--- config.mk ---
export PLATFORM = asap7
export DESIGN_NAME = tx_rd_chunk_scheduler
export DESIGN_NICKNAME = d
export VERILOG_FILES = /design/src/rtl/tx_rd_chunk_scheduler_pkg.sv /design/src/rtl/tx_rd_chunk_scheduler_hp_desc_fifo.sv /design/src/rtl/tx_rd_chunk_scheduler.sv
export SDC_FILE = /design/constraint.sdc
export NUM_CORES = 1
export LEC_CHECK = 0
export BUFFER_PORTS_ARGS = -buffer_cell BUFx4_ASAP7_75t_R
export CELL_PAD_IN_SITES_DETAIL_PLACEMENT = 0
export CELL_PAD_IN_SITES_GLOBAL_PLACEMENT = 2
export CORE_MARGIN = 1
export CORE_UTILIZATION = 44
export CORNER = TC
export CTS_CLUSTER_DIAMETER = 5
export DETAILED_ROUTE_END_ITERATION = 12
export GPL_TIMING_DRIVEN = 0
export PLACE_DENSITY_LB_ADDON = 0.1
export SLEW_MARGIN = 20
export SYNTH_ARGS = -nofsm -noshare
export SYNTH_HDL_FRONTEND = slang
export SYNTH_SLANG_ARGS = --single-unit
export TNS_END_PERCENT = 100
--- constraint.sdc ---
# times in ps, capacitances in fF
create_clock -name trn_clk -period 850 [get_ports trn_clk]
set_input_delay 0 -clock trn_clk [delete_from_list [all_inputs] [get_ports trn_clk]]
set_output_delay 0 -clock trn_clk [all_outputs]
set_load 5 [all_outputs]
--- src/rtl/tx_rd_chunk_scheduler_pkg.sv ---
// Shared types, widths and helpers for the huge-page read chunk scheduler.
package tx_rd_chunk_scheduler_pkg;

    localparam int unsigned LEN_W               = 19;
    localparam int unsigned OUT_W               = 5;
    localparam int unsigned QW_PER_4K           = 512;
    localparam int unsigned DEF_CHUNK_QW        = 64;
    localparam int unsigned DEF_MAX_OUTSTANDING = 8;
    localparam int unsigned DESC_W              = 64 + LEN_W;

    typedef enum logic [6:0] {
        StIdle   = 7'b000_0001,
        StLoad   = 7'b000_0010,
        StReq    = 7'b000_0100,
        StDrain  = 7'b000_1000,
        StNotify = 7'b001_0000,
        StIrq    = 7'b010_0000,
        StPop    = 7'b100_0000
    } state_e;

    typedef struct packed {
        logic [63:0]      addr;
        logic [LEN_W-1:0] len;
    } hp_desc_t;

    // Largest legal chunk: capped by the chunk limit, the bytes left in the page and
    // the distance to the next 4 KB boundary (qw_off is the qword offset within 4 KB).
    function automatic logic [8:0] chunk_len(input logic [8:0]       qw_off,
                                             input logic [LEN_W-1:0] rem,
                                             input int unsigned      max_qw);
        logic [LEN_W-1:0] best;
        logic [LEN_W-1:0] to_4k;
        best  = LEN_W'(max_qw);
        to_4k = LEN_W'(QW_PER_4K) - LEN_W'(qw_off);
        if (to_4k < best) best = to_4k;
        if (rem < best) best = rem;
        return 9'(best);
    endfunction

endpackage

--- src/rtl/tx_rd_chunk_scheduler_hp_desc_fifo.sv ---
// Small descriptor FIFO holding {addr, len} pairs for queued huge pages.
module hp_desc_fifo
    import tx_rd_chunk_scheduler_pkg::*;
#(
    parameter int unsigned Depth = 2
) (
    input  logic                   trn_clk,
    input  logic                   reset_n,
    input  logic                   push_i,
    input  hp_desc_t               push_data_i,
    input  logic                   pop_i,
    output hp_desc_t               head_o,
    output logic [$clog2(Depth):0] count_o,
    output logic                   full_o,
    output logic                   empty_o
);

    localparam int unsigned PtrW = $clog2(Depth);
    localparam int unsigned CntW = PtrW + 1;

    hp_desc_t [Depth-1:0] mem_q, mem_d;
    logic [PtrW-1:0]      wr_ptr_q, wr_ptr_d, rd_ptr_q, rd_ptr_d;
    logic [CntW-1:0]      count_q, count_d;
    logic                 push_ok, pop_ok;

    assign full_o  = (count_q == CntW'(Depth));
    assign empty_o = (count_q == '0);
    assign count_o = count_q;
    assign head_o  = mem_q[rd_ptr_q];
    assign push_ok = push_i && !full_o;
    assign pop_ok  = pop_i && !empty_o;

    // Next-state for storage, pointers and occupancy.
    always_comb begin
        mem_d    = mem_q;
        wr_ptr_d = wr_ptr_q;
        rd_ptr_d = rd_ptr_q;
        count_d  = count_q;
        if (push_ok) begin
            mem_d[wr_ptr_q] = push_data_i;
            wr_ptr_d        = wr_ptr_q + PtrW'(1);
        end
        if (pop_ok) begin
            rd_ptr_d = rd_ptr_q + PtrW'(1);
        end
        if (push_ok && !pop_ok) begin
            count_d = count_q + CntW'(1);
        end else if (!push_ok && pop_ok) begin
            count_d = count_q - CntW'(1);
        end
    end

    // FIFO state registers.
    always_ff @(posedge trn_clk or negedge reset_n) begin
        if (!reset_n) begin
            mem_q    <= '0;
            wr_ptr_q <= '0;
            rd_ptr_q <= '0;
            count_q  <= '0;
        end else begin
            mem_q    <= mem_d;
            wr_ptr_q <= wr_ptr_d;
            rd_ptr_q <= rd_ptr_d;
            count_q  <= count_d;
        end
    end

endmodule

--- src/rtl/tx_rd_chunk_scheduler.sv ---
// Walks queued huge pages in 4 KB-safe read chunks, throttles in-flight reads and
// raises the per-page completion notification and optional interrupt.
module tx_rd_chunk_scheduler
    import tx_rd_chunk_scheduler_pkg::*;
#(
    parameter int unsigned NUMB_HP         = 2,
    parameter int unsigned CHUNK_QW        = DEF_CHUNK_QW,
    parameter int unsigned MAX_OUTSTANDING = DEF_MAX_OUTSTANDING
) (
    input  logic             trn_clk,
    input  logic             reset_n,
    input  logic             hp_load,
    input  logic [63:0]      hp_load_addr,
    input  logic [LEN_W-1:0] hp_load_len_qw,
    output logic             hp_ready,
    input  logic             irq_en,
    output logic [63:0]      huge_page_addr,
    output logic [8:0]       qwords_to_rd,
    output logic             read_chunk,
    input  logic             read_chunk_ack,
    output logic             send_huge_page_rd_completed,
    input  logic             send_huge_page_rd_completed_ack,
    output logic             send_interrupt,
    input  logic             send_interrupt_ack,
    input  logic             cpl_chunk_done,
    output logic [OUT_W-1:0] outstanding,
    output logic             hp_overflow,
    output logic             cpl_underflow
);

    localparam int unsigned CNT_W = $clog2(NUMB_HP) + 1;

    state_e           state_q, state_d;
    logic [63:0]      cur_addr_q, cur_addr_d;
    logic [LEN_W-1:0] rem_qw_q, rem_qw_d;
    logic [OUT_W-1:0] out_q, out_d;
    logic [8:0]       qwords_q, qwords_d;
    logic             read_chunk_q, read_chunk_d;
    logic             notify_q, notify_d;
    logic             irq_q, irq_d;
    logic             overflow_q, overflow_d;
    logic             underflow_q, underflow_d;

    hp_desc_t         fifo_in, fifo_head;
    logic [CNT_W-1:0] fifo_count;
    logic             fifo_full, fifo_empty, fifo_push, fifo_pop;
    logic             chunk_ack;

    assign fifo_push    = hp_load && !fifo_full;
    assign fifo_in.addr = hp_load_addr & ~64'h7;
    assign fifo_in.len  = hp_load_len_qw;
    assign chunk_ack    = read_chunk_q && read_chunk_ack;

    hp_desc_fifo #(
        .Depth (NUMB_HP)
    ) u_desc_fifo (
        .trn_clk     (trn_clk),
        .reset_n     (reset_n),
        .push_i      (fifo_push),
        .push_data_i (fifo_in),
        .pop_i       (fifo_pop),
        .head_o      (fifo_head),
        .count_o     (fifo_count),
        .full_o      (fifo_full),
        .empty_o     (fifo_empty)
    );

    // FSM state register.
    always_ff @(posedge trn_clk or negedge reset_n) begin
        if (!reset_n) state_q <= StIdle;
        else          state_q <= state_d;
    end

    // Page walk: latch the head descriptor, then advance by each accepted chunk.
    always_comb begin
        cur_addr_d = cur_addr_q;
        rem_qw_d   = rem_qw_q;
        if (state_q == StLoad) begin
            cur_addr_d = fifo_head.addr;
            rem_qw_d   = fifo_head.len;
        end else if (chunk_ack) begin
            cur_addr_d = cur_addr_q + {52'd0, qwords_q, 3'b000};
            rem_qw_d   = rem_qw_q - LEN_W'(qwords_q);
        end
    end

    // In-flight counter; a completion with nothing outstanding is flagged, not counted.
    always_comb begin
        out_d       = out_q;
        underflow_d = underflow_q;
        overflow_d  = overflow_q | (hp_load && fifo_full);
        if (chunk_ack && !cpl_chunk_done) begin
            out_d = out_q + OUT_W'(1);
        end else if (!chunk_ack && cpl_chunk_done) begin
            if (out_q == '0) underflow_d = 1'b1;
            else             out_d       = out_q - OUT_W'(1);
        end
    end

    // FSM next-state.
    always_comb begin
        state_d = state_q;
        unique case (state_q)
            StIdle:   if (!fifo_empty) state_d = StLoad;
            StLoad:   state_d = (fifo_head.len == '0) ? StDrain : StReq;
            StReq:    if (chunk_ack && rem_qw_d == '0) state_d = StDrain;
            StDrain:  if (out_q == '0) state_d = StNotify;
            StNotify: if (notify_q && send_huge_page_rd_completed_ack) begin
                          state_d = irq_en ? StIrq : StPop;
                      end
            StIrq:    if (irq_q && send_interrupt_ack) state_d = StPop;
            StPop:    state_d = StIdle;
            default:  state_d = StIdle;
        endcase
    end

    // FSM outputs, computed from the next state so requests come straight off flops.
    always_comb begin
        read_chunk_d = (state_d == StReq) && (out_d < OUT_W'(MAX_OUTSTANDING)) && !chunk_ack;
        qwords_d     = (state_d == StReq) ? chunk_len(cur_addr_d[11:3], rem_qw_d, CHUNK_QW)
                                          : 9'd0;
        notify_d     = (state_d == StNotify);
        irq_d        = (state_d == StIrq);
        fifo_pop     = (state_q == StPop);
    end

    // Datapath and registered request outputs.
    always_ff @(posedge trn_clk or negedge reset_n) begin
        if (!reset_n) begin
            cur_addr_q   <= '0;
            rem_qw_q     <= '0;
            out_q        <= '0;
            qwords_q     <= '0;
            read_chunk_q <= 1'b0;
            notify_q     <= 1'b0;
            irq_q        <= 1'b0;
            overflow_q   <= 1'b0;
            underflow_q  <= 1'b0;
        end else begin
            cur_addr_q   <= cur_addr_d;
            rem_qw_q     <= rem_qw_d;
            out_q        <= out_d;
            qwords_q     <= qwords_d;
            read_chunk_q <= read_chunk_d;
            notify_q     <= notify_d;
            irq_q        <= irq_d;
            overflow_q   <= overflow_d;
            underflow_q  <= underflow_d;
        end
    end

    assign hp_ready                    = (fifo_count < CNT_W'(NUMB_HP));
    assign huge_page_addr              = cur_addr_q;
    assign qwords_to_rd                = qwords_q;
    assign read_chunk                  = read_chunk_q;
    assign send_huge_page_rd_completed = notify_q;
    assign send_interrupt              = irq_q;
    assign outstanding                 = out_q;
    assign hp_overflow                 = overflow_q;
    assign cpl_underflow               = underflow_q;

endmodule
=== Word level (Yosys, flattened, before mapping) ===
Cells that the tools add are included.

* Bitwise operators: 2
* Eq/ne operators: 11
* Magnitude comparators: 7
* Muxes and demuxes: 25
* Reductions and logical operators: 28
* Add/subtract/negate cells: 9

{| class="wikitable"
|+ Operators with widths
! operator !! count
|-
| 2-to-1 mux 83 bit || 3
|-
| bitwise mux 166 bit || 1
|-
| 2-to-1 mux 64 bit || 2
|-
| demux 83 bit (select 1 bit) || 1
|-
| adder 64 x 12 -> 64 bit || 1
|-
| 2-to-1 mux 19 bit || 3
|-
| 2-to-1 mux 7 bit || 6
|-
| case mux 7 bit (6 select lines) || 1
|-
| zero test 19 bit || 2
|-
| less-than comparator 19 bit || 1
|-
| less-than comparator 19 x 7 -> 1 bit (second input constant) || 1
|-
| subtractor 19 x 9 -> 19 bit || 1
|-
| 2-to-1 mux 9 bit || 2
|-
| logical AND 1 bit || 15
|-
| 2-to-1 mux 5 bit || 3
|-
| equality test 7 x 3 -> 1 bit (second input constant) || 2
|-
| equality test 7 x 5 -> 1 bit (second input constant) || 2
|-
| equality test 7 x 6 -> 1 bit (second input constant) || 2
|-
| subtractor 10 x 9 -> 11 bit (first input constant) || 1
|-
| equality test 7 x 1 -> 1 bit (second input constant) || 1
|-
| equality test 7 x 2 -> 1 bit (second input constant) || 1
|-
| equality test 7 x 4 -> 1 bit (second input constant) || 1
|-
| equality test 7 bit (second input constant) || 1
|-
| zero test 1 bit || 6
|-
| 18 further kinds || 22
|}

* Input port bits: 91
* Flip-flop bits (word level): 279
* Word-level logic and storage cells: 100
* Output and inout port bits: 84

=== Longest topological paths before layout ===
Gate-level depths: netlist (run 1).

* Word-level depth: 10
* Gate-level depth with buffers: 16
* Gate-level depth less buffers: 14

=== Cells and area by module ===
From an unflattened synthesis (run 1), not the netlist that was laid out.

* Cells, all modules: 1710
* Area total of the unflattened synthesis: 237.231 um^2

{| class="wikitable"
|+ Modules (own cells, without submodules)
! module !! seq. area each (um^2) !! cells each !! instances !! area an instance (um^2)
|-
| hp_desc_fifo || 64.444 || 829 || 1 || 123.478
|-
| tx_rd_chunk_scheduler || 39.803 || 881 || 1 || 113.753
|}

=== Least setup slack after synthesis (run 1) ===
Ideal clock, no wire load.

* Path kind: register -> register
* From: register qwords_q[1], in the netlist qwords_to_rd[1]
* To: register qwords_q[5], in the netlist qwords_to_rd[5]
* Stages on the path, launching flop included: 15
* Required time: 831.1 ps
* Data arrival time: 573.5 ps
* Setup time: 18.9 ps
* Period minus slack after synthesis: 592.5 ps
* Buffers on the path: 2
* Path slack: 257.5 ps
* Path through: DFFASRHQNx1 INVx1 FAx1 AND4x1 NOR3x1 OR4x1 OR4x1 OA211x2 BUFx6f OA211x2 OA222x2 AO221x2 BUFx12f NOR2x1 OA21x2

* Cells in the longest elaborated chain, start to end: 9
* Elaborated cells on any way between the ends: 17
* Classes of those cells: add/sub: 3; order compare: 2; eq/ne: 1; mux: 9; reduce/logical: 2

{| class="wikitable"
|+ RTL lines
! what !! RTL line !! source
|-
| from (decl) || tx_rd_chunk_scheduler.sv:37 || <nowiki>logic [8:0] qwords_q, qwords_d;</nowiki>
|-
| from (signal assigned) || tx_rd_chunk_scheduler.sv:143 || <nowiki>qwords_q <= qwords_d;</nowiki>
|-
| adder 64 x 12 -> 64 bit or subtractor 19 x 9 -> 19 bit (tied branches) || tx_rd_chunk_scheduler.sv:82, tx_rd_chunk_scheduler.sv:83 ||
|-
| 2-to-1 mux 64 bit or 2-to-1 mux 19 bit (tied branches) || tx_rd_chunk_scheduler.sv:81 || <nowiki>end else if (chunk_ack) begin</nowiki>
|-
| 2-to-1 mux 64 bit or 2-to-1 mux 19 bit (tied branches) || tx_rd_chunk_scheduler.sv:78 || <nowiki>if (state_q == StLoad) begin</nowiki>
|-
| subtractor 10 x 9 -> 11 bit or zero test 19 bit (tied branches) || tx_rd_chunk_scheduler_pkg.sv:34, tx_rd_chunk_scheduler.sv:106 ||
|-
| less-than comparator 19 x 7 -> 1 bit or logical AND 1 bit (tied branches) || tx_rd_chunk_scheduler_pkg.sv:35, tx_rd_chunk_scheduler.sv:106 ||
|-
| 2-to-1 mux 19 bit or 2-to-1 mux 7 bit (tied branches) || tx_rd_chunk_scheduler_pkg.sv:35, tx_rd_chunk_scheduler.sv:106 ||
|-
| less-than comparator 19 bit or case mux 7 bit (6 select lines) (tied branches) || tx_rd_chunk_scheduler_pkg.sv:36, tx_rd_chunk_scheduler.sv:103 ||
|-
| 2-to-1 mux 9 bit or equality test 7 x 3 -> 1 bit (tied branches) || tx_rd_chunk_scheduler_pkg.sv:36, tx_rd_chunk_scheduler.sv:120 ||
|-
| 2-to-1 mux 9 bit (*) || tx_rd_chunk_scheduler.sv:120 || <nowiki>qwords_d = (state_d == StReq) ? chunk_len(cur_addr_d[11:3], rem_qw_d, CHUNK_QW)</nowiki>
|-
| named net qwords_d[5] || tx_rd_chunk_scheduler.sv:37 ||
|}

The timed path passes the listed nets; every way through them passes the cells marked *. The select of a mux whose other input is x is not followed.
A chain may end at the register's enable or synchronous reset.

=== Final worst setup path (run 1) ===
* From: register qwords_q[1], in the netlist qwords_to_rd[1]
* To: register qwords_q[3], in the netlist qwords_to_rd[3]

Same word-level chain as after synthesis.

==> results of run 1 <==
flip-flops by register name, summed over array words and instances (netlist names):
name	cells
u_desc_fifo.wr_ptr_q	1
rem_qw_q	19
state_q	7
cpl_underflow	1
u_desc_fifo.count_o	2
u_desc_fifo.mem_q	160
huge_page_addr	61
read_chunk	1
hp_overflow	1
outstanding	5
qwords_to_rd	7
u_desc_fifo.rd_ptr_q	1
report_power, final:
part	internal (W)	switching [W]	total [W]
Combinational	0.000448	0.000427	0.000875
Clock	0.000446	0.000199	0.000645
Sequential	0.000514	0.0000970	0.000611
final cells by class:
class                           count  area (um2)
Fill cell                        2729       195.8
Multi-Input combinational cell   1033       107.1
Sequential cell                   266       100.8
Timing Repair Buffer              590       49.05
Clock buffer                       73       18.21
Tie cell                          271       11.85
Buffer                            101       8.923
Inverter                          186       8.194
Tap cell                          166       4.841
Clock inverter                     12       1.064
cell families after synthesis:
kind of cell    share of synthesized area
buf+inv                           0.07604
simple gates                       0.2144
other cells                     0.0003886
compound gates                     0.2034
xor+xnor                          0.05136
flops                              0.4479
fa+ha+maj                        0.006477
layer usage:
layer / wire length, um / GRT usage / up-vias
M1: - / - / 6927
M5: 168 / 0.02434 / 0
M7: 0 / 0 / -
M2: 2373 / 0.2893 / 10577
M3: 3110 / 0.2556 / 1127
M4: 567 / 0.02911 / 186
M6: 0 / 0 / 0
critical path: cells and delay by family (launching register included):
kind,cells,cell delay (ps)
AO/OA/AOI/OAI,5,177
AND/OR/NAND/NOR,5,173
buffers and inverters,3,90
adder cells (fa/ha/maj),1,83
flip-flops,1,66
cell usage in the layout, fill, tap and decap left out, types with 18 or more instances in the layout:
cell	instances
BUFx4	165
AND3x1	51
AND4x1	20
DFFASRHQNx1	266
AO21x1	248
OR3x1	48
BUFx2	510
TIEHIx1	266
OA211x2	70
AND2x2	110
XNOR2x2	59
BUFx16f	42
INVx1	183
NOR2x1	125
BUFx8	18
OA21x2	32
OR4x1	27
NAND2x1	86
worst max path at each step:
stage	end	startpoint	slack (ps)	cells after the start
CTS	qwords_to_rd[3]	qwords_to_rd[1]	229	14
floorplan	qwords_to_rd[5]	qwords_to_rd[1]	258	14
global placement	qwords_to_rd[3]	qwords_to_rd[1]	237	14
detailed placement	qwords_to_rd[3]	qwords_to_rd[1]	240	14
finish	qwords_to_rd[3]	qwords_to_rd[1]	229	14
global route	qwords_to_rd[3]	qwords_to_rd[1]	211	14
metrics by stage:
stage | setup WS [ps] | total power (W) | util
after CTS | 228.6 | 0.002125 | 0.6125
final | 229.3 | 0.002131 | 0.6129
after global routing | 211.0 | 0.002196 | 0.6129
after floorplan | 257.5 | 0.001244 | -
after detailed placement | 239.8 | 0.001382 | 0.5142
after global placement | 236.9 | 0.001377 | 0.5114
repair_timing:
item	CTS	global route
resized for setup	0	0
endpoints found under the hold margin	356	4
hold buffers	418	3
==> impl_results.md, run 1 <==
- Status: finished, final reports clean
- Total length of routed wires: ~6200 um
- Final period util: 0.7302
- WL/cell: 2.305 um
- Htree depth: 2
- Final Wtd Congestion: a little under 0.6
- F_max: approximately 1600 MHz
- Leading post-synthesis cells by cell area: DFFASRHQNx1 (45%), AO21x1 (9.6%), NOR2x1 (4.9%)
- Clk slew on worst S/H paths: ~10 ps
- CTS Sinks: ~270
- Worst EP arrival: a little under 700 ps
- DRC Markers: 0
- Worst Hold End: u_desc_fifo.mem_q[30]
- DR vias: approximately 19000
- Clock Latency Late Sink: 97 ps
- Hold path start: hp_load_addr[11]
- Initial core utilization: 0.4450
- Vias in the first global route: 17492
- Setup violators final: 0
- Placed Area: between 200 and 300 um2
- Critical Path Sink Type: flop
- Most area-hungry cell type in the Yosys netlist: DFFASRHQNx1
- Yosys warnings: 1
- Die area: 606.1 um2
- Reg2reg end: qwords_to_rd[3]
- Dpl cells: 2192
- Horiz. Die Dim: approximately 25 um
- Share of cells above drive strength 1: 0.4412
- P&R area growth vs syn: 37.73%
- Worst min path class: in -> reg
- Fin nets: around 2600
- Hold slack final: between 3 and 4 ps
- Slew margin rel.: 0.3685
- Design Area, Final: between 300 and 400 um2
- Leakage power: ~260 nW
- Fin. Hold Viols: 0
- Avg Inst Size Synth: around 0.14 um2
- Top-count cell post-synth: DFFASRHQNx1
- GRT overflow: 0
- GRT Util Overall: 0.1225
- Num rows: 83
- Fin cells: roughly 2700
- Worst path slowest cell: FAx1
- Setup Skew: 9.285 ps
- RSZ-0062 raised after global routing: no
- Synth top area share: 0.4479
- Synth Cell Area: 225.1 um2
- CTS buffer count: between 40 and 50
- CP peak stage delay: a little over 80 ps
- PwrDens: just under 7000 mW/mm2
- DR vias/cell: between 6 and 7
- Post-synthesis sequential area ratio: 0.4479
- Top post-synthesis cells by count: DFFASRHQNx1 (266), AO21x1 (248), INVx1 (183)
- CTS Buffer Depth: 3
- FFs w/ async S/R, synth: 1.000
- Most used DFF post-synth: DFFASRHQNx1
- FF-to-FF setup slack: around 230 ps
- Io pins: between 150 and 200
- Synth unique cells: 55
- Post-DP HPWL: roughly 4300 um
- CP max FO: 10
- WHS Path Cells: 6
- ANT cells: 0
- First-pass GRT wire length: roughly 9500 um
- FF+latch count, synth: between 200 and 300
- WS Path Type: reg -> reg
- CORE AREA: 505.8 um2
- Worst Max-Slew Pin Slew: 202.1 ps
- Port Buffers: 166
- Worst path cell trace: INVx1 -> FAx1 -> AND4x1 -> NOR3x1 -> OR4x1 -> OR4x1 -> OA211x2 -> BUFx6f -> OA211x2 -> OA222x2 -> AO221x2 -> BUFx12f -> NOR2x1 -> OA21x2
- Slew Limit Fails: 0
- Antenna-violating nets left: 0
- Largest net degree at the start of global routing: between 80 and 90
- Worst reg2reg path depth: 14
- Max-cap viol count: 0
- Die height: between 20 and 25 um
- Final Critical Period: around 620 ps
- VDD IR max: 2.893 mV
- Cells after Synth: approximately 1600
- CTS tree: done
- Critical path launch point type: flop
- CP required: ~900 ps
- Post CTS Setup Buffer Count: 0
- Setup TNS Final: 0 ps
- CTS Root Cell: BUFx8
- 1st-iter DRT viols: between 300 and 400
- Beginning of the worst register-to-register path: qwords_to_rd[1]
- DRT Pass-1 Iters: 4
Note: power is estimated with default switching activity, not from simulation.
==> inputs of run 2 (changes only) <==
ABC_AREA = 1   (was default)
CORE_UTILIZATION = 37   (was 44)
clock period = 510 ps   (was 850 ps; I/O delays follow)
==> run 2 against run 1 <==
  * Worst hold slack better by 0.80 ps
  * Fmax increased by 23%
  * Die area rose by 25%
  * Via count up 7.0%
  * Global-route usage down 1.3 points
  * Sequential share of layout area down 3.2 points
  * Sequential power up 75%
  * Critical path type unchanged
==> impl_results.md, run 2 <==
- Status: finished, final reports clean
- Critical Path Sink Type: flop
- Final Critical Period: 504.0 ps
- WS Path Type: reg -> reg
- Top-count cell post-synth: NOR2x1
- Horiz. Die Dim: 27.48 um
- CTS buffer count: 52
- Worst min path class: in -> reg
- Worst Max-Slew Pin Slew: between 200 and 250 ps
- Worst path slowest cell: DFFASRHQNx1
- Clk slew on worst S/H paths: between 10 and 15 ps
- WL/cell: between 2 and 2.5 um
- Largest net degree at the start of global routing: 87
- VDD IR max: 3.955 mV
- Hold path start: hp_load_addr[15]
- CTS Buffer Depth: 3
- Most used DFF post-synth: DFFASRHQNx1
- Reg power frac: 0.271
- Post-DP HPWL: a little under 5000 um
- GRT overflow: 0
- Post-synthesis sequential area ratio: 0.4199
- Most flops, register: u_desc_fifo.mem_q
- CP max FO: 6
- CP required: roughly 590 ps
- Dpl cells: between 2000 and 2500
- Max FFs per register: 160
- First-pass GRT wire length: between 10000 and 15000 um
- Fin nets: between 2000 and 3000
- Int Power: 0.002506 W
- Top post-synthesis cells by count: NOR2x1 (337), DFFASRHQNx1 (266), AO21x1 (228)
- F_max: a little under 2000 MHz
- Worst Path Buf+Inv: 4
- Slew margin rel.: 0.2496
- Final period util: 0.9882
- Fin cells: roughly 3100
- Setup Skew: approximately 12 ps
- Beginning of the worst register-to-register path: qwords_to_rd[0]
- Initial core utilization: 0.3720
- Top cell family by delay on the critical path: simple AND/OR/NAND/NOR gates
- CP peak stage delay: between 50 and 60 ps
- CTS Root Cell: BUFx8
- Leading post-synthesis cells by cell area: DFFASRHQNx1 (42%), NOR2x1 (12%), AO21x1 (8.3%)
- Reg2reg end: qwords_to_rd[6]
- Synth unique cells: between 40 and 50
- Slew Limit Fails: 0
- Final Wtd Congestion: approximately 0.58
- Port Buffers: around 170
- CTS Sinks: ~270
- CORE AREA: between 600 and 700 um2
- Most area-hungry cell type in the Yosys netlist: DFFASRHQNx1
- FF+latch count, synth: about 270
- 1st-iter DRT viols: about 330
- CTS tree: done
- Io pins: 175
- Max-cap viol count: 0
- Total length of routed wires: roughly 6900 um
- Clk pwr share: 0.299
- Most common cell after layout, fill and taps aside: BUFx2
- Place WS: -73.15 ps
- DRT Pass-1 Iters: 5
- FF-to-FF setup slack: 6 ps
- Worst Hold End: u_desc_fifo.mem_q[117]
- M3 routed WL: roughly 3300 um
- Worst reg2reg path depth: 20
- Comb power frac: 0.431
- M4 WL post-DR: around 550 um
- WHS Path Cells: 6
- Avg Inst Size Synth: between 0.1 and 0.15 um2
- Synth top area share: 0.4199
- Antenna-violating nets left: 0
- FFs w/ async S/R, synth: 1.000
- DR vias: ~20000
- RSZ-0062 raised after global routing: yes
- Yosys warnings: 1
- Synth Cell Area: ~240 um2
- Fin. Hold Viols: 0
- Critical path launch point type: flop
- DR vias/cell: 6.450
- Worst path cell trace: BUFx6f -> NOR2x2 -> FAx1 -> OAI21x1 -> NAND2x1 -> NAND2x2 -> NOR2x2 -> NAND2x2 -> BUFx3 -> NOR2x1 -> XNOR2x2 -> INVx2 -> OAI21x1 -> NAND2x1 -> INVx1 -> OAI21x1 -> NOR2x1 -> NAND2x2 -> NAND2x2 -> AND3x2
- P&R area growth vs syn: 43.16%
- Most common cell on crit path: NAND2x2
- GRT Util Overall: 0.1097
- DRC Markers: 0
- Setup violators final: 0
- Clock Latency Late Sink: 101 ps
- Share of cells above drive strength 1: 0.4098
- Sw Share: 0.3656
- ANT cells: 0
- Cells after Synth: 1781
- Fin worst setup slack: 6.011 ps
- Vias in the first global route: around 19000
- Switching power: 0.001444 W
- PwrDens: ~11000 mW/mm2
- Num rows: 94
- Die height: 27.48 um
- Htree depth: 2
- Commonest non-fill, non-tap cells in the layout: BUFx2 (600), NOR2x1 (328), DFFASRHQNx1 (266), TIEHIx1 (266), AO21x1 (228)
- Worst EP arrival: 582 ps
- Leakage power: 285.6 nW
- Die area: around 750 um2
- DRT M2 WL: ~3000 um
==> run 2: cell count changes in the layout (fill, tap and decap cells not counted), sizes merged, moves of 55 or more <==
cell,change
OA211,-55
AOI21,+59
NAND2,+61
BUF,+151
OAI21,+56
NOR2,+216
==> run 2: cell type report <==
cell class | count | area, um2
Multi-Input combinational cell | 1215 | 123.9
Timing Repair Buffer | 742 | 61.72
Tap cell | 236 | 6.882
Buffer | 96 | 7.771
Clock inverter | 18 | 1.866
Tie cell | 271 | 11.85
Inverter | 202 | 9.244
Sequential cell | 266 | 100.8
Clock buffer | 77 | 19.76
Fill cell | 3545 | 301.7
==> run 2: worst max-delay path by stage <==
| stage | slack [ps] | depth (start not counted) | to | startpoint |
|---|---|---|---|---|
| finish | 6 | 20 | qwords_to_rd[6] | qwords_to_rd[0] |
| floorplan | -4 | 19 | qwords_to_rd[6] | huge_page_addr[4] |
| detailed placement | -73 | 19 | qwords_to_rd[2] | state_q[4] |
| global route | -17 | 20 | qwords_to_rd[6] | qwords_to_rd[0] |
| CTS | -1 | 18 | huge_page_addr[59] | qwords_to_rd[6] |
| global placement | -70 | 19 | qwords_to_rd[2] | state_q[4] |
==> run 2: kinds of logic (layout without fill, tap and decap cells) <==
kind of cell	Yosys count	after routing	share of synthesized area
simple gates	679	679	0.2643
compound gates	468	468	0.2015
buf+inv	298	1135	0.06824
flops	266	266	0.4199
xor+xnor	66	66	0.04407
fa+ha+maj	2	2	0.001700
other cells	2	271	0.0003643
==> run 2: power groups by stage <==
stage / Sequential (W) / Combinational, W / Clock, W
detailed placement: 0.00108 / 0.00146 / 0
floorplan: 0.00106 / 0.00122 / 0
CTS: 0.00107 / 0.00165 / 0.00119
global placement: 0.00108 / 0.00145 / 0
finish: 0.00107 / 0.00170 / 0.00118
global route: 0.00108 / 0.00178 / 0.00122
==> run 2: per-layer routing <==
| metal | part of all wire | GRT usage | up-vias |
|---|---|---|---|
| M1 | - | - | 7654 |
| M2 | 0.42 | 0.2716 | 11379 |
| M3 | 0.48 | 0.2191 | 951 |
| M4 | 0.080 | 0.02795 | 158 |
| M5 | 0.021 | 0.01733 | 0 |
| M6 | 0 | 0 | 0 |
| M7 | 0 | 0 | - |
==> run 2: timing repair <==
| action | in CTS | in global routing |
|---|---|---|
| pin swaps | 15 | 30 |
| hold buffers | 509 | 3 |
| endpoints found under the hold margin | 357 | 26 |
| resized for setup | 27 | 18 |
| setup endpoints to repair | 29 | 16 |
| setup buffers | 22 | 37 |
==> run 2: per-stage QoR <==
step | power (W) | TNS (ps) | utilization | hold slack (ps) | area (um2)
final | 0.003951 | 0 | 0.5326 | 4.073 | 343.8
after global routing | 0.004085 | -75.25 | 0.5326 | 1.354 | 343.8
after CTS | 0.003907 | -1.035 | 0.5255 | 0.8870 | 339.2
after detailed placement | 0.002532 | -1140 | 0.4298 | 1.673 | 277.4
after global placement | 0.002525 | -1130 | 0.4276 | 32.82 | 276.0
after floorplan | 0.002280 | -7.211 | - | -26.67 | 252.2
==> run 2: worst register-to-register path: cells and delay by family, from the launching register on <==
family | cells | stage delay, ps
xor+xnor | 1 | 36
flops | 1 | 58
fa+ha+maj | 1 | 53
buf+inv | 4 | 72
compound gates | 3 | 57
simple gates | 11 | 207
==> inputs of run 3 (changes only) <==
SYNTH_HIERARCHICAL = 1   (was default)
SYNTH_MINIMUM_KEEP_SIZE = 0   (was default)
==> run 3 against run 2 <==
  * Sequential share of layout area shrank 3.1 points
  * Cell area grew 16%
  * Synthesized area grew 19%
  * First-iteration DRC count shrank 8.2%
  * Combinational power grew 62%
  * Clock skew shrank 3.6 ps
  * Critical path type unchanged
  * Cell count grew 14%
  * Die area grew 18%
  * Synthesized cell count grew 21%
  * Largest power group unchanged
==> impl_results.md, run 3 <==
- Final Util: 0.5196
- Total length of routed wires: 8329 um
- DR vias/cell: 6.588
- GRT overflow: 0
- CP max FO: 6
- VDD IR max: roughly 4.3 mV
- Slew margin rel.: 0.3732
- Clock Latency Late Sink: approximately 95 ps
- 1st-iter DRT viols: roughly 300
- FF-to-FF setup slack: about 1.4 ps
- Dpl cells: 2868
- Horiz. Die Dim: slightly below 30 um
- Leakage power: 312.9 nW
- Largest net degree at the start of global routing: 85
- Cells after Synth: 2160
- Most used DFF post-synth: DFFASRHQNx1
- Status: finished, final reports clean
- GR Util M4: 0.02347
- Worst EP arrival: ~580 ps
- Final Wtd Congestion: roughly 0.56
- Final period util: 0.9972
- M2 usage: 0.2438
- Die area: around 890 um2
- Fin. Hold Viols: 0
- CORE AREA: between 700 and 800 um2
- Htree depth: 3
- FFs w/ async S/R, synth: 1.000
- WS Path Type: reg -> reg
- Synth Cell Area: 285.8 um2
- Fin cells: roughly 3600
- Setup Skew: just under 9 ps
- M3 Usage GRT: 0.2489
- Top-count cell post-synth: INVx1
- RSZ-0062 raised after global routing: yes
- DR vias: about 23000
- PwrDens: about 14000 mW/mm2
- Yosys warnings: 33
- Most common cell after layout, fill and taps aside: BUFx2
- CTS tree: done
- Fill cells: 4159
- Share of cells above drive strength 1: 0.3560
- Die height: 29.79 um
- Final Critical Period: 508.6 ps
- Critical path launch point type: flop
- Antenna-violating nets left: 0
- WHS Path Cells: 7
- Worst reg2reg path depth: 20
- Num rows: 102
- DRC Markers: 0
- P&R area growth vs syn: 38.96%
- DRT Pass-1 Iters: 4
- Worst min path class: in -> reg
- Vias in the first global route: around 22000
- Post-synthesis sequential area ratio: 0.3647
- First-pass GRT wire length: 12340 um
- Worst path slowest cell: FAx1
- Synth top area share: 0.3647
- Hold slack final: 10.73 ps
- Fin nets: roughly 3300
- Commonest non-fill, non-tap cells in the layout: BUFx2 (611), INVx1 (338), DFFASRHQNx1 (275), TIEHIx1 (275), NAND2x1 (255)
- Worst path cell trace: BUFx6f -> NOR2x2 -> FAx1 -> OAI21x1 -> NAND2x2 -> NAND2x2 -> NOR2x2 -> NAND2x2 -> NOR3x2 -> AND2x4 -> INVx4 -> NAND2x2 -> NOR2x2 -> NOR2x1 -> AOI21x1 -> NOR2x1 -> AOI21x1 -> BUFx6f -> OAI21x1 -> NOR2x1
- CP peak stage delay: about 74 ps
- CTS buffer count: 67
- Synth unique cells: between 40 and 50
- Worst Max-Slew Pin Slew: around 200 ps
- Most flops, register: u_desc_fifo/mem_q
- Top post-synthesis cells by count: INVx1 (341), DFFASRHQNx1 (275), NAND2x1 (261)
- Initial core utilization: 0.3739
- WL/cell: 2.338 um
- Leading post-synthesis cells by cell area: DFFASRHQNx1 (36%), NAND3x1 (10%), OAI21x1 (9.4%)
- ANT cells: 0
- GRT Util Overall: 0.1119
- Most area-hungry cell type in the Yosys netlist: DFFASRHQNx1
- Slew Limit Fails: 0
- Post-DP HPWL: about 5800 um
- Port Buffers: 169
- Max FFs per register: around 170
- Gr busiest metal: M3
- Io pins: 175
- F_max: roughly 2000 MHz
- FF+latch count, synth: about 280
- Most common cell on crit path: NAND2x2
- Clk slew on worst S/H paths: about 10 ps
- CTS Buffer Depth: 3
- Avg Inst Size Synth: around 0.13 um2
- Max-cap viol count: 0
- Critical Path Sink Type: flop
- CTS Sinks: 275
- CTS Root Cell: BUFx8
- Setup violators final: 0
- CP required: a little under 600 ps
==> run 3: cell families (layout without fill, tap and decap cells) <==
family	after synthesis	count (layout)	synth area share
flops	275	275	0.3647
compound gates	489	489	0.1880
other cells	3	283	0.0004591
buf+inv	489	1355	0.09279
fa+ha+maj	2	2	0.001428
simple gates	835	835	0.3148
xor+xnor	67	67	0.03775
==> run 3: power by group <==
group,switching (W),internal (W),total (W)
clock network,0.000412,0.00110,0.00151
logic,0.00168,0.00107,0.00275
registers,0.000184,0.00100,0.00119
total,0.00228,0.00317,0.00545
==> run 3: area by class of cell <==
type	instances	area, um2	area share
multi-input combinational	1393	155.7	0.3920
sequential	275	104.2	0.2625
timing repair buffer	747	62.13	0.1564
clock buffer	108	27.00	0.06799
inverter	352	15.73	0.03961
tie	283	12.38	0.03117
buffer	135	11.37	0.02863
tap	256	7.465	0.01880
clock inverter	13	1.137	0.002863
==> run 3: path summary, 6_finish.rpt <==
kind                                     from                    end
setup / recovery              qwords_to_rd[0]        qwords_to_rd[2]
hold / removal               hp_load_addr[42]  u_desc_fifo/mem_q[61]
setup reg to reg              qwords_to_rd[0]        qwords_to_rd[2]
hold reg to reg            huge_page_addr[24]     huge_page_addr[24]
max in group asynchronous             reset_n             state_q[0]
min in group asynchronous             reset_n  u_desc_fifo/mem_q[28]
==> run 3: worst max-delay path: cells and delay by family (launching register included) <==
| kind | cells | cell delay, ps |
|---|---|---|
| compound gates | 4 | 83 |
| fa+ha+maj | 1 | 74 |
| buf+inv | 3 | 58 |
| flops | 1 | 58 |
| simple gates | 12 | 205 |
==> run 3: metal layers <==
layer / vias to the layer above / wire, um
M2: 13391 / 3161
M3: 985 / 4424
M7: - / 0
M5: 2 / 227
M6: 0 / 0
M1: 8866 / -
M4: 221 / 516
==> run 3: repair_timing <==
| action | in CTS | in global routing |
|---|---|---|
| cloned | 0 | 1 |
| hold buffers | 511 | 1 |
| hold endpoints to repair | 365 | 2 |
| pin swaps | 15 | 31 |
| setup endpoints to repair | 38 | 25 |
| setup buffers | 29 | 33 |
==> run 3: through the flow <==
step / setup slack [ps] / TNS (ps) / instance area, um2 / power (W)
2_1_floorplan: 1.311 / 0 / 298.1 / 0.003189
3_3_place_gp: -73.99 / -970.2 / 322.8 / 0.003670
3_5_place_dp: -69.97 / -952.1 / 324.2 / 0.003684
4_1_cts: 0.01793 / 0 / 393.4 / 0.005430
5_1_grt: -7.403 / -44.42 / 397.2 / 0.005631
6_report: 1.423 / 0 / 397.2 / 0.005447
